`src/rtl/db_b3gen8.sv`:
```
// db_b3gen8: byte-wide test-pattern source feeding the B3/PRBS checker.
// It frames a VC3/VC4/VT SPE and marks J1/V5 on each frame. In CEP mode it
// inserts the B3 BIP-8 or the V5 BIP-2 computed over the previous frame.
// Otherwise it emits a pure PRBS15 payload. Single-error injection is on demand.
module db_b3gen8 #(
    parameter bit          PKMOD    = 1'b0,
    parameter logic [14:0] PRBSSEED = 15'h7FFF
) (
    input  logic        clk,
    input  logic        rst,
    input  logic        cfgcep,
    input  logic        cfgvc3,
    input  logic [12:0] cfgb3,
    input  logic        ifrst,
    input  logic        ien,
    input  logic        iinjerr,
    output logic        ovld,
    output logic [7:0]  odat,
    output logic        oj1,
    output logic        oinjdone
);

    logic [15:0] r_frmmax;
    logic [15:0] r_pos;
    logic [14:0] r_prbs;
    logic [7:0]  r_sum;
    logic [7:0]  r_prevsum;
    logic        r_pend;

    logic [15:0] w_frmmax;
    logic [15:0] w_pos_nxt;
    logic [14:0] w_prbs_nxt;
    logic [7:0]  w_sum_base;
    logic [7:0]  w_byte;
    logic [7:0]  w_out;
    logic [1:0]  w_fold;
    logic        w_j1;
    logic        w_b3sel;
    logic        w_v5sel;
    logic        w_tgt;
    logic        w_pend;
    logic        w_apply;

    // Frame length from the B3 position; unknown positions get the longest frame.
    always_comb begin
        case (cfgb3)
            13'd86:   w_frmmax = 16'd765;
            13'd88:   w_frmmax = 16'd783;
            13'd262:  w_frmmax = 16'd2349;
            13'd1045: w_frmmax = 16'd9396;
            default:  w_frmmax = 16'd37584;
        endcase
    end

    // PRBS15 advanced 8 steps; the first new bit lands in bit 7 of the byte.
    always_comb begin
        w_prbs_nxt = r_prbs;
        for (int i = 0; i < 8; i++) begin
            w_prbs_nxt = {w_prbs_nxt[13:0], w_prbs_nxt[14] ^ w_prbs_nxt[13]};
        end
    end

    // Position, byte selection, injection and running parity of the byte being sent.
    always_comb begin
        w_pos_nxt  = ((r_pos == 16'd0) || (r_pos >= r_frmmax) || ifrst) ? 16'd1 : r_pos + 16'd1;
        w_j1       = (w_pos_nxt == 16'd1);
        w_b3sel    = cfgcep & cfgvc3 & (w_pos_nxt == {3'b000, cfgb3});
        w_v5sel    = cfgcep & ~cfgvc3 & w_j1;
        // ifrst clears the running sum before the byte of the same cycle folds in
        w_sum_base = ifrst ? 8'h00 : r_sum;
        if (w_b3sel) begin
            w_byte = r_prevsum;
        end else if (w_v5sel) begin
            // the V5 byte carries the BIP-2 of the frame that just closed
            w_byte = {w_sum_base[1:0], w_prbs_nxt[5:0]};
        end else begin
            w_byte = w_prbs_nxt[7:0];
        end
        w_tgt   = cfgcep ? (w_b3sel | w_v5sel) : 1'b1;
        w_pend  = r_pend | iinjerr;
        w_apply = ien & w_tgt & w_pend;
        w_out   = w_byte;
        if (w_apply) begin
            w_out = w_byte ^ ((cfgcep & ~cfgvc3) ? 8'h40 : 8'h01);
        end
        w_fold = w_out[7:6] ^ w_out[5:4] ^ w_out[3:2] ^ w_out[1:0];
    end

    // Registered outputs and frame/PRBS/parity state, one byte per ien.
    always_ff @(posedge clk) begin
        if (!rst) begin
            r_frmmax  <= 16'd783;
            r_pos     <= 16'd0;
            r_prbs    <= PRBSSEED;
            r_sum     <= 8'h00;
            r_prevsum <= 8'h00;
            r_pend    <= 1'b0;
            ovld      <= 1'b0;
            odat      <= 8'h00;
            oj1       <= 1'b0;
            oinjdone  <= 1'b0;
        end else begin
            r_frmmax <= w_frmmax;
            r_pend   <= w_apply ? 1'b0 : w_pend;
            ovld     <= ien;
            oj1      <= ien & w_j1 & ~PKMOD;
            oinjdone <= w_apply;
            if (ien) begin
                r_pos  <= w_pos_nxt;
                r_prbs <= w_prbs_nxt;
                odat   <= w_out;
                if (cfgvc3) begin
                    if (w_j1) begin
                        r_prevsum <= w_sum_base;
                        r_sum     <= w_out;
                    end else begin
                        r_sum     <= w_sum_base ^ w_out;
                    end
                end else begin
                    r_sum <= {w_sum_base[7:2], w_j1 ? w_fold : (w_sum_base[1:0] ^ w_fold)};
                end
            end else begin
                r_pos <= ifrst ? 16'd0 : r_pos;
                r_sum <= w_sum_base;
            end
        end
    end

endmodule

```
`config.mk`:
```
export PLATFORM = ihp-sg13g2
export DESIGN_NAME = db_b3gen8
export DESIGN_NICKNAME = d
export VERILOG_FILES = /design/src/rtl/db_b3gen8.sv
export SDC_FILE = /design/constraint.sdc
export NUM_CORES = 1
export LEC_CHECK = 0
export BUFFER_PORTS_ARGS = -buffer_cell sg13g2_buf_2
export CORE_MARGIN = 22
export CORE_UTILIZATION = 30
export DETAILED_ROUTE_END_ITERATION = 12
export GPL_ROUTABILITY_DRIVEN = 0
export PLACE_DENSITY_LB_ADDON = 0.3
export SLEW_MARGIN = 20
export SYNTH_ARGS = -nofsm -noshare
export SYNTH_HDL_FRONTEND = slang
export SYNTH_SLANG_ARGS = --single-unit
```
`constraint.sdc`:
```
create_clock -name clk -period 1.9 [get_ports clk]
set_input_delay 0.475 -clock clk [delete_from_list [all_inputs] [get_ports clk]]
set_output_delay 0.475 -clock clk [all_outputs]
set_load 0.1 [all_outputs]
```
==> metrics.yaml, run 1 <==
drt:
  ant_nets: 0
  firstDrtPassIters: 4
  drc: 0
  post_drt_wl_per_cell_um: 22.95
  routed_wl_mm: 18.47
  viasPerCell: 5.708
  dr_wl_metal4_um: 961
  wl_metal3_mm: 7.654
  vias: 4595
  wl_metal2_mm: 9.856
  drt_iter0_drc: 237
setup_path:
  startpoint: "r_pos[1]$_SDFFE_PN0P_"
  path_max_fanout: 5
  crit_type: "reg -> reg"
  endpoint_kind: "flop"
  worstRegToRegCells: 13
  start_kind: "flop"
  r2r_start: "r_pos[1]$_SDFFE_PN0P_"
  required_ns: 2.08
  crit_arrival_ns: 2.24
sta:
  setup-violations-final: 16
  period_needed_ns: 2.059
  drv_fanout: 1
  worst_slack_ns: -0.1594
  slew_headroom: 0.8124
  fin_crit_sh: 1.084
  hold_viol: 0
  clock-skew-final_ns: 0.003631
  rsz0062_at_grt: "true"
  timing.fmax_mhz: 485.6
  slew_viol_final: 0
  tightest_slew_ns: 0.4704
synth:
  yosysWarnings: 1
  ys_ff_latch: 70
  syn_area_sq_um: 8437
  synthCells: 571
  synthDistinctLibCells: 36
  synth_ff_type: "dfrbpq_1"
  seq_area_frac_synth: 0.4065
  synth.avg_cell_area_sq_um: 14.78
job:
  cap_violations: 0
global_route:
  overflow: 0
  busiest_layer: "Metal2"
  use_metal2: 0.1426
  metal4_usage: 0.003487
  grt_max_degree: 17
  grt_pass1_vias: 4645
  metal3_usage: 0.08714
  grt_usage: 0.05667
  antenna_found_initial: 0
  grt_pass1_wl_mm: 29.05
power:
  p_leak_nw: 1105
  powerDensity_nw_per_um2: 392.7
  irDropWorstVdd_uv: 6308
place:
  dp.final_hpwl_mm: 14.52
  place_inst: 764
  io_buffers: 30
  place_area_sq_um: 9892
floorplanning:
  ios: 31
  n_tap_cell: 0
  die_x_um: 211.7
  rows: 44
  fp.coreArea_sq_um: 27860
  die_h_um: 211.7
  dieArea_sq_um: 44820
  start_util: 0.3028
clock_network:
  cts.clk_slew.worst_paths_ns: 0.03
  cts_tree: "built"
  ctsHtreeMaxLevel: 4
  cts.sinks: 70
  cts_buffers: 17
  cts_buffer_depth: 2
  clockRootBuffer: "buf_8"
  clkLatencyLatePin_ns: 0.30
status:
  failed_checks: "fanout limit, setup timing"
  run_status: "finished with violations"
min_path:
  worstHoldStart: "r_prevsum[2]$_SDFFE_PN0P_"
  hold_class: "reg -> reg"
  hold_depth: 2
final_layout:
  layout.cells.most_common_list: "buf_1 (119), tiehi (70), dfrbpq_1 (60)"
  drive_above_1_share: 0.1602
  final_common_cell: "buf_1"
  nFillCells: 1805
  nets: 817
  stdcell_count: 805
  areaGrowthSynthToFinish_pct: 30.65
  finalInstanceArea_sq_um: 11020
  n_antenna_cell: 0
==> cells in the mapped netlist (13+ instances only) <==
cell | count | share of area
nor2b_1 | 29 | 0.031
dfrbpq_1 | 70 | 0.41
and2_1 | 13 | 0.014
a22oi_1 | 14 | 0.018
nand3_1 | 27 | 0.029
xnor2_1 | 18 | 0.031
nor2_1 | 35 | 0.030
o21ai_1 | 49 | 0.053
inv_1 | 20 | 0.013
a21oi_1 | 42 | 0.045
nor3_1 | 17 | 0.018
buf_1 | 30 | 0.026
nand2b_1 | 29 | 0.031
nand2_1 | 50 | 0.043
==> stage by stage <==
step	power (mW)	setup TNS, ns	setup slack (ns)	hold WS, ns	util
2_1_floorplan	2.373	-0.4997	-0.1177	0.2775	-
3_3_place_gp	2.487	-3.175	-0.2268	0.3025	0.3550
3_5_place_dp	2.497	-3.417	-0.2444	0.3011	0.3550
4_1_cts	4.352	-1.253	-0.1351	0.3094	0.3901
5_1_grt	4.491	-4.005	-0.3060	0.3375	0.3956
6_report	4.329	-1.411	-0.1594	0.3020	0.3956
==> layer usage <==
| metal | share of wire | vias to the layer above |
|---|---|---|
| Metal5 | 0 | - |
| Metal4 | 0.052 | 0 |
| Metal3 | 0.41 | 131 |
| Metal1 | - | 2428 |
| Metal2 | 0.53 | 2036 |
==> kinds of logic after synthesis <==
group           share of synthesized area
buf+inv                           0.07183
compound gates                     0.1563
simple gates                       0.2865
other cells                     0.0008603
xor+xnor                          0.04990
mux                               0.02817
flops                              0.4065
==> sequential cells by signal, indices dropped and copies added, names as in the netlist, 8 cells and up <==
signal     count
odat           8
r_frmmax      11
r_pos         16
r_prbs        15
r_prevsum      8
r_sum          8
==> worst max-delay path, stage by stage, from the launching register on <==
cell and delay, ns:
dfrbpq_2 0.20, or4_1 0.22, nor4_2 0.09, nand4_1 0.16, and2_1 0.13, buf_1 0.07, a221oi_1 0.15, buf_2 0.14
mux2_1 0.19, xnor2_1 0.12, and2_1 0.09, o21ai_1 0.12, and4_1 0.19, or3_1 0.08
==> power by group <==
part,switching [mW],internal [mW]
clock network,0.545,1.27
logic,0.264,0.183
registers,0.0236,2.04
total,0.832,3.50
==> final timing paths <==
check / endpoint / slack, ns
max reg2reg: r_sum[0]$_SDFF_PN0_ / -0.16
min reg2reg: r_prevsum[2]$_SDFFE_PN0P_ / 0.30
max: r_sum[0]$_SDFF_PN0_ / -0.16
min: r_prevsum[2]$_SDFFE_PN0P_ / 0.30
==> cell type report <==
class | instances | area (sq um) | share of cell area
Timing Repair Buffer | 185 | 1646 | 0.1493
Inverter | 20 | 108.9 | 0.009877
Tie cell | 70 | 508.0 | 0.04609
Multi-Input combinational cell | 433 | 4509 | 0.4091
Sequential cell | 70 | 3447 | 0.3128
Clock buffer | 17 | 749.3 | 0.06798
Clock inverter | 10 | 54.43 | 0.004938
==> timing repair <==
item / in CTS / in global routing
hold buffers: 0 / 0
resized for setup: 29 / 23
setup buffers: 8 / 7
pin swaps: 24 / 9
endpoints found under the setup margin: 23 / 37
hold endpoints to repair: 0 / 0
Power figures use the tool's default switching activity.
==> inputs of run 2 (changes only) <==
SKIP_CTS_REPAIR_TIMING = 1   (was not set)
==> run 2 against run 1 <==
Compared with the run above: the flow still finishes with violations (fanout limit, setup timing); first-iteration DRC count increased by 2.5%; via count down 0.39%; critical path type unchanged; count of clock-buffer cells in the layout is the same.
==> metrics.yaml, run 2 (synthesis gave the netlist of run 1 again) <==
status:
  run_status: "finished with violations"  # unchanged
  failed_checks: "fanout limit, setup timing"  # unchanged
final_layout:
  final_common_cell: "buf_1"  # unchanged
  nets: 810  # was 817
  top_regs: "r_pos x16, r_prbs x15, r_frmmax x11"  # unchanged
  largest_register: "r_pos"  # unchanged
  largest_reg_flops: 16  # unchanged
  finalInstanceArea_sq_um: 10960  # was 11,020 sq um
  layout.cells.most_common_list: "buf_1 (113), tiehi (70), dfrbpq_1 (60)"  # was buf_1 (119), tiehi (70), dfrbpq_1 (60)
  drive_above_1_share: 0.1617  # was 0.1602
  n_antenna_cell: 0  # unchanged
  areaGrowthSynthToFinish_pct: 29.85  # was 30.65%
  utilization: 0.3932  # was 0.3956
sta:
  rsz0062_at_grt: "true"  # unchanged
  tightest_slew_ns: 0.3770  # was 0.4704 ns
  slew_headroom: 0.8497  # was 0.8124
  fin_crit_sh: 1.083  # was 1.084
  period_needed_ns: 2.059  # about the same
  drv_fanout: 1  # unchanged
  hold_viol: 0  # unchanged
  clock-skew-final_ns: 0.004576  # was 0.003631 ns
  setup_tns_ns: -1.512  # was -1.411 ns
  setup-violations-final: 16  # unchanged
  hold_ws_ns: 0.3044  # was 0.3020 ns
  timing.fmax_mhz: 485.8  # was 485.6 MHz
  worst_slack_ns: -0.1586  # was -0.1594 ns
  slew_viol_final: 0  # unchanged
setup_path:
  path_max_fanout: 4  # was 5
  cp_top_family: "simple AND/OR/NAND/NOR gates"  # unchanged
  crit_type: "reg -> reg"  # unchanged
  crit_arrival_ns: 2.24  # about the same
  required_ns: 2.08  # about the same
  cp_common_cell: "a221oi_1"  # was and2_1
  crit_slowest_cell: "or4_1"  # unchanged
  slowest_delay_ns: 0.22  # about the same
  start_kind: "flop"  # unchanged
  cp_cell_sequence: "or4_1 > nor4_2 > nand4_1 > and3_1 > buf_1 > a221oi_1 > buf_2 > mux2_1 > xnor2_1 > and2_1 > o21ai_1 > a221oi_1 > or3_1"  # was or4_1 > nor4_2 > nand4_1 > and2_1 > buf_1 > a221oi_1 > buf_2 > mux2_1 > xnor2_1 > and2_1 > o21ai_1 > and4_1 > or3_1
  endpoint_kind: "flop"  # unchanged
  critical_path_buf_inv_count: 2  # unchanged
floorplanning:
  n_tap_cell: 0  # unchanged
  start_util: 0.3028  # unchanged
  die_x_um: 211.7  # unchanged
  dieArea_sq_um: 44820  # unchanged
  fp.coreArea_sq_um: 27860  # unchanged
  die_h_um: 211.7  # unchanged
  ios: 31  # unchanged
  rows: 44  # unchanged
drt:
  drt_iter0_drc: 243  # was 237
  drc: 0  # unchanged
  post_drt_wl_per_cell_um: 23.03  # was 22.95 um
  firstDrtPassIters: 4  # unchanged
  routed_wl_mm: 18.38  # was 18.47 mm
  ant_nets: 0  # unchanged
  viasPerCell: 5.736  # was 5.708
  vias: 4577  # was 4,595
min_path:
  hold_class: "reg -> reg"  # unchanged
place:
  io_buffers: 30  # unchanged
  place_area_sq_um: 9892  # unchanged
  dp.final_hpwl_mm: 14.52  # unchanged
power:
  p_seq_frac: 0.477  # was 0.476
  p_leak_nw: 1105  # about the same
  p_comb_frac: 0.102  # was 0.103
  power_frac_clock: 0.421  # was 0.420
  p_int_mw: 3.489  # was 3.495 mW
  powerDensity_nw_per_um2: 394.6  # was 392.7 nW/um^2
  p_switching_mw: 0.8320  # was 0.8322 mW
  irDropWorstVdd_uv: 6309  # was 6308 uV
  swShare: 0.1925  # was 0.1923
  finalPower_mw: 4.322  # was 4.329 mW
clock_network:
  ctsHtreeMaxLevel: 4  # unchanged
  cts_buffer_depth: 2  # unchanged
  clockRootBuffer: "buf_8"  # unchanged
  cts.clk_slew.worst_paths_ns: 0.03  # about the same
  clkLatencyLatePin_ns: 0.30  # about the same
  cts.sinks: 70  # unchanged
  cts_tree: "built"  # unchanged
  cts_buffers: 17  # unchanged
job:
  cap_violations: 0  # unchanged
global_route:
  grt_pass1_wl_mm: 28.60  # was 29.05 mm
  grt_max_degree: 17  # unchanged
  antenna_found_initial: 0  # unchanged
  overflow: 0  # unchanged
  grt_pass1_vias: 4599  # was 4,645
  grt_usage: 0.05586  # was 0.05667
run 2: stage by stage:
stage | std cells | setup slack (ns)
global route | 798 | -0.2917
detailed placement | 764 | -0.2444
finish | 798 | -0.1586
CTS | 791 | -0.2294
global placement | 764 | -0.2268
floorplan | 640 | -0.1177
run 2: final timing paths:
path | depth (start not counted) | start | slack (ns) | end
worst max-delay path | 13 | r_pos[1]$_SDFFE_PN0P_ | -0.16 | r_sum[0]$_SDFF_PN0_
worst min-delay path | 2 | r_prevsum[2]$_SDFFE_PN0P_ | 0.30 | r_prevsum[2]$_SDFFE_PN0P_
worst max register to register | 13 | r_pos[1]$_SDFFE_PN0P_ | -0.16 | r_sum[0]$_SDFF_PN0_
worst min register to register | 2 | r_prevsum[2]$_SDFFE_PN0P_ | 0.30 | r_prevsum[2]$_SDFFE_PN0P_
run 2: worst register-to-register path, stage delays in order, from the launching register on:
cell and delay [ns]:
dfrbpq_2 0.19, or4_1 0.22, nor4_2 0.10, nand4_1 0.16
and3_1 0.14, buf_1 0.07, a221oi_1 0.15, buf_2 0.14
mux2_1 0.18, xnor2_1 0.12, and2_1 0.09, o21ai_1 0.13
a221oi_1 0.10, or3_1 0.16
run 2: power by group through the flow:
stage | combinational, mW | clock, mW | sequential, mW
floorplan | 0.252 | 0 | 2.12
global placement | 0.412 | 0 | 2.07
detailed placement | 0.420 | 0 | 2.08
CTS | 0.423 | 1.86 | 2.06
global route | 0.483 | 1.93 | 2.07
finish | 0.440 | 1.82 | 2.06
run 2: per-layer routing:
metal / GRT usage / routed length (um) / up-vias
Metal1: - / - / 2409
Metal2: 0.1421 / 9963 / 2034
Metal3: 0.08553 / 7588 / 132
Metal4: 0.001594 / 776 / 2
Metal5: 0.0006246 / 52 / -
run 2: layout make-up:
cell class              instances  area (sq um)
clock buffers                  17         749.3
clock inverters                10         54.43
fillers                      1819         16910
inverters                      20         108.9
multi-input cells             433          4512
flip-flops and latches         70          3447
tie cells                      70         508.0
repair buffers                178          1575
==> inputs of run 3 (changes only) <==
clock period = 2.4 ns   (was 1.9 ns; I/O delays follow)
==> run 3 against run 2 <==
Compared with the run above: the run ends with fanout limit unresolved; largest power group unchanged; core utilization fell by 3.6 points; highest routed layer is now Metal4; wire length decreased by 6.4%; first-iteration DRC count unchanged; register-to-register slack better by 0.34 ns; largest cell class unchanged.
==> metrics.yaml, run 3 (synthesis gave the netlist of run 1 again) <==
status:
  run_status: "finished with violations"  # unchanged
  failed_checks: "fanout limit"  # was fanout limit, setup timing
final_layout:
  utilization: 0.3571  # was 0.3932
  areaGrowthSynthToFinish_pct: 17.94  # was 29.85%
  largest_register: "r_pos"  # unchanged
  n_antenna_cell: 0  # unchanged
  nets: 716  # was 810
  top_regs: "r_pos x16, r_prbs x15, r_frmmax x11"  # unchanged
  layout.cells.most_common_list: "tiehi (70), dfrbpq_1 (68), nand2_1 (50)"  # was buf_1 (113), tiehi (70), dfrbpq_1 (60)
  finalInstanceArea_sq_um: 9950  # was 10,960 sq um
  drive_above_1_share: 0.09801  # was 0.1617
  final_common_cell: "tiehi"  # was buf_1
  largest_reg_flops: 16  # unchanged
  stdcell_count: 704  # was 798
global_route:
  grt_max_degree: 17  # unchanged
  grt_usage: 0.05303  # was 0.05586
  overflow: 0  # unchanged
  antenna_found_initial: 0  # unchanged
  grt_pass1_wl_mm: 27.06  # was 28.60 mm
  grt_pass1_vias: 4194  # was 4,599
sta:
  period_needed_ns: 2.218  # was 2.059 ns
  worst_slack_ns: 0.1818  # was -0.1586 ns
  slew_headroom: 0.8471  # was 0.8497
  setup_tns_ns: 0  # was -1.512 ns
  hold_viol: 0  # unchanged
  hold_ws_ns: 0.3049  # was 0.3044 ns
  clock-skew-final_ns: 0.003976  # was 0.004576 ns
  timing.fmax_mhz: 450.8  # was 485.8 MHz
  setup-violations-final: 0  # was 16
  rsz0062_at_grt: "false"  # was true
  drv_fanout: 1  # unchanged
  fin_crit_sh: 0.9243  # was 1.083
  tightest_slew_ns: 0.3834  # was 0.3770 ns
  slew_viol_final: 0  # unchanged
floorplanning:
  dieArea_sq_um: 44820  # unchanged
  fp.coreArea_sq_um: 27860  # unchanged
  die_x_um: 211.7  # unchanged
  rows: 44  # unchanged
  die_h_um: 211.7  # unchanged
  start_util: 0.3028  # unchanged
  n_tap_cell: 0  # unchanged
  ios: 31  # unchanged
clock_network:
  clkLatencyLatePin_ns: 0.30  # about the same
  cts_buffers: 17  # unchanged
  ctsHtreeMaxLevel: 4  # unchanged
  cts.clk_slew.worst_paths_ns: 0.03  # about the same
  cts_buffer_depth: 2  # unchanged
  cts_tree: "built"  # unchanged
  clockRootBuffer: "buf_8"  # unchanged
  cts.sinks: 70  # unchanged
job:
  cap_violations: 0  # unchanged
setup_path:
  worst-r2r-setup-slack_ns: 0.18  # was -0.16 ns
  cp_cell_sequence: "nand4_1 > buf_1 > nor3_2 > and4_2 > nor3_2 > nor2b_1 > o21ai_1 > a221oi_1 > buf_2 > nand2_2 > buf_8 > mux2_1 > nand3b_1 > a21oi_1"  # was or4_1 > nor4_2 > nand4_1 > and3_1 > buf_1 > a221oi_1 > buf_2 > mux2_1 > xnor2_1 > and2_1 > o21ai_1 > a221oi_1 > or3_1
  slowest_delay_ns: 0.30  # was 0.22 ns
  crit_slowest_cell: "and4_2"  # was or4_1
  worstRegToRegCells: 14  # was 13
  start_kind: "flop"  # unchanged
  crit_arrival_ns: 2.38  # was 2.24 ns
  path_max_fanout: 8  # was 4
  required_ns: 2.57  # was 2.08 ns
  r2r_start: "r_pos[2]$_SDFFE_PN0P_"  # was r_pos[1]$_SDFFE_PN0P_
  crit_type: "reg -> reg"  # unchanged
  cp_common_cell: "nor3_2"  # was a221oi_1
  endpoint_kind: "flop"  # unchanged
  r2r-end: "r_sum[2]$_SDFF_PN0_"  # was r_sum[0]$_SDFF_PN0_
drt:
  dr_wl_metal4_um: 504  # was 776 um
  drt_iter0_drc: 243  # unchanged
  ant_nets: 0  # unchanged
  wl_metal2_mm: 9.414  # was 9.963 mm
  routed_wl_mm: 17.20  # was 18.38 mm
  post_drt_wl_per_cell_um: 24.43  # was 23.03 um
  vias: 4232  # was 4,577
  firstDrtPassIters: 4  # unchanged
  viasPerCell: 6.011  # was 5.736
  wl_metal3_mm: 7.283  # was 7.588 mm
  top_layer: "Metal4"  # was Metal5
  drc: 0  # unchanged
power:
  powerDensity_nw_per_um2: 339.3  # was 394.6 nW/um^2
  irDropWorstVdd_uv: 9128  # was 6309 uV
  p_leak_nw: 1159  # was 1105 nW
  finalPower_mw: 3.376  # was 4.322 mW
place:
  place_inst: 674  # was 764
  place_area_sq_um: 9088  # was 9892 sq um
  io_buffers: 30  # unchanged
  pre_cts_slack_ns: -0.004562  # was -0.2444 ns
  dp.final_hpwl_mm: 13.62  # was 14.52 mm
min_path:
  min_to: "odat[7]$_SDFFE_PN0P_"  # was r_prevsum[2]$_SDFFE_PN0P_
  worstHoldStart: "odat[7]$_SDFFE_PN0P_"  # was r_prevsum[2]$_SDFFE_PN0P_
  hold_depth: 2  # unchanged
  hold_class: "reg -> reg"  # unchanged
run 3: cell types whose count changed in the layout (fill, tap and decap cells not counted), sizes merged:
| cell | change |
|---|---|
| buf | -94 |
run 3: per-layer routing:
| layer | global-route usage | up-vias |
|---|---|---|
| Metal4 | 0.001096 | 0 |
| Metal5 | 0 | - |
| Metal3 | 0.08016 | 93 |
| Metal2 | 0.1374 | 1918 |
| Metal1 | - | 2221 |
run 3: worst max-delay path by stage:
stage	cells after the start	start	slack, ns	endpoint
floorplan	12	cfgb3[10]	0.35	r_sum[1]$_SDFF_PN0_
global placement	11	cfgb3[9]	0.02	r_sum[4]$_SDFF_PN0_
detailed placement	11	cfgb3[9]	-0.005	r_sum[2]$_SDFF_PN0_
CTS	12	r_pos[6]$_SDFFE_PN0P_	0.11	r_sum[2]$_SDFF_PN0_
global route	14	r_pos[3]$_SDFFE_PN0P_	0.004	r_sum[5]$_SDFF_PN0_
finish	14	r_pos[2]$_SDFFE_PN0P_	0.18	r_sum[2]$_SDFF_PN0_
run 3: critical path, delay by kind of cell, from the launching register on:
kind	cells	cell delay (ns)
mux	1	0.18
flops	1	0.23
compound gates	3	0.28
buf+inv	3	0.37
simple gates	7	1.04
run 3: cell type report:
class,count,area [sq um]
Clock buffer,17,749.3
Clock inverter,10,54.43
Fill cell,1843,17910
Inverter,20,108.9
Multi-Input combinational cell,433,4409
Sequential cell,70,3433
Tie cell,70,508.0
Timing Repair Buffer,84,687.7
run 3: power breakdown:
group / total, mW / switching [mW] / internal [mW]
Clock: 1.43 / 0.422 / 1.01
Combinational: 0.315 / 0.196 / 0.118
Sequential: 1.63 / 0.0178 / 1.61
Total: 3.38 / 0.636 / 2.74
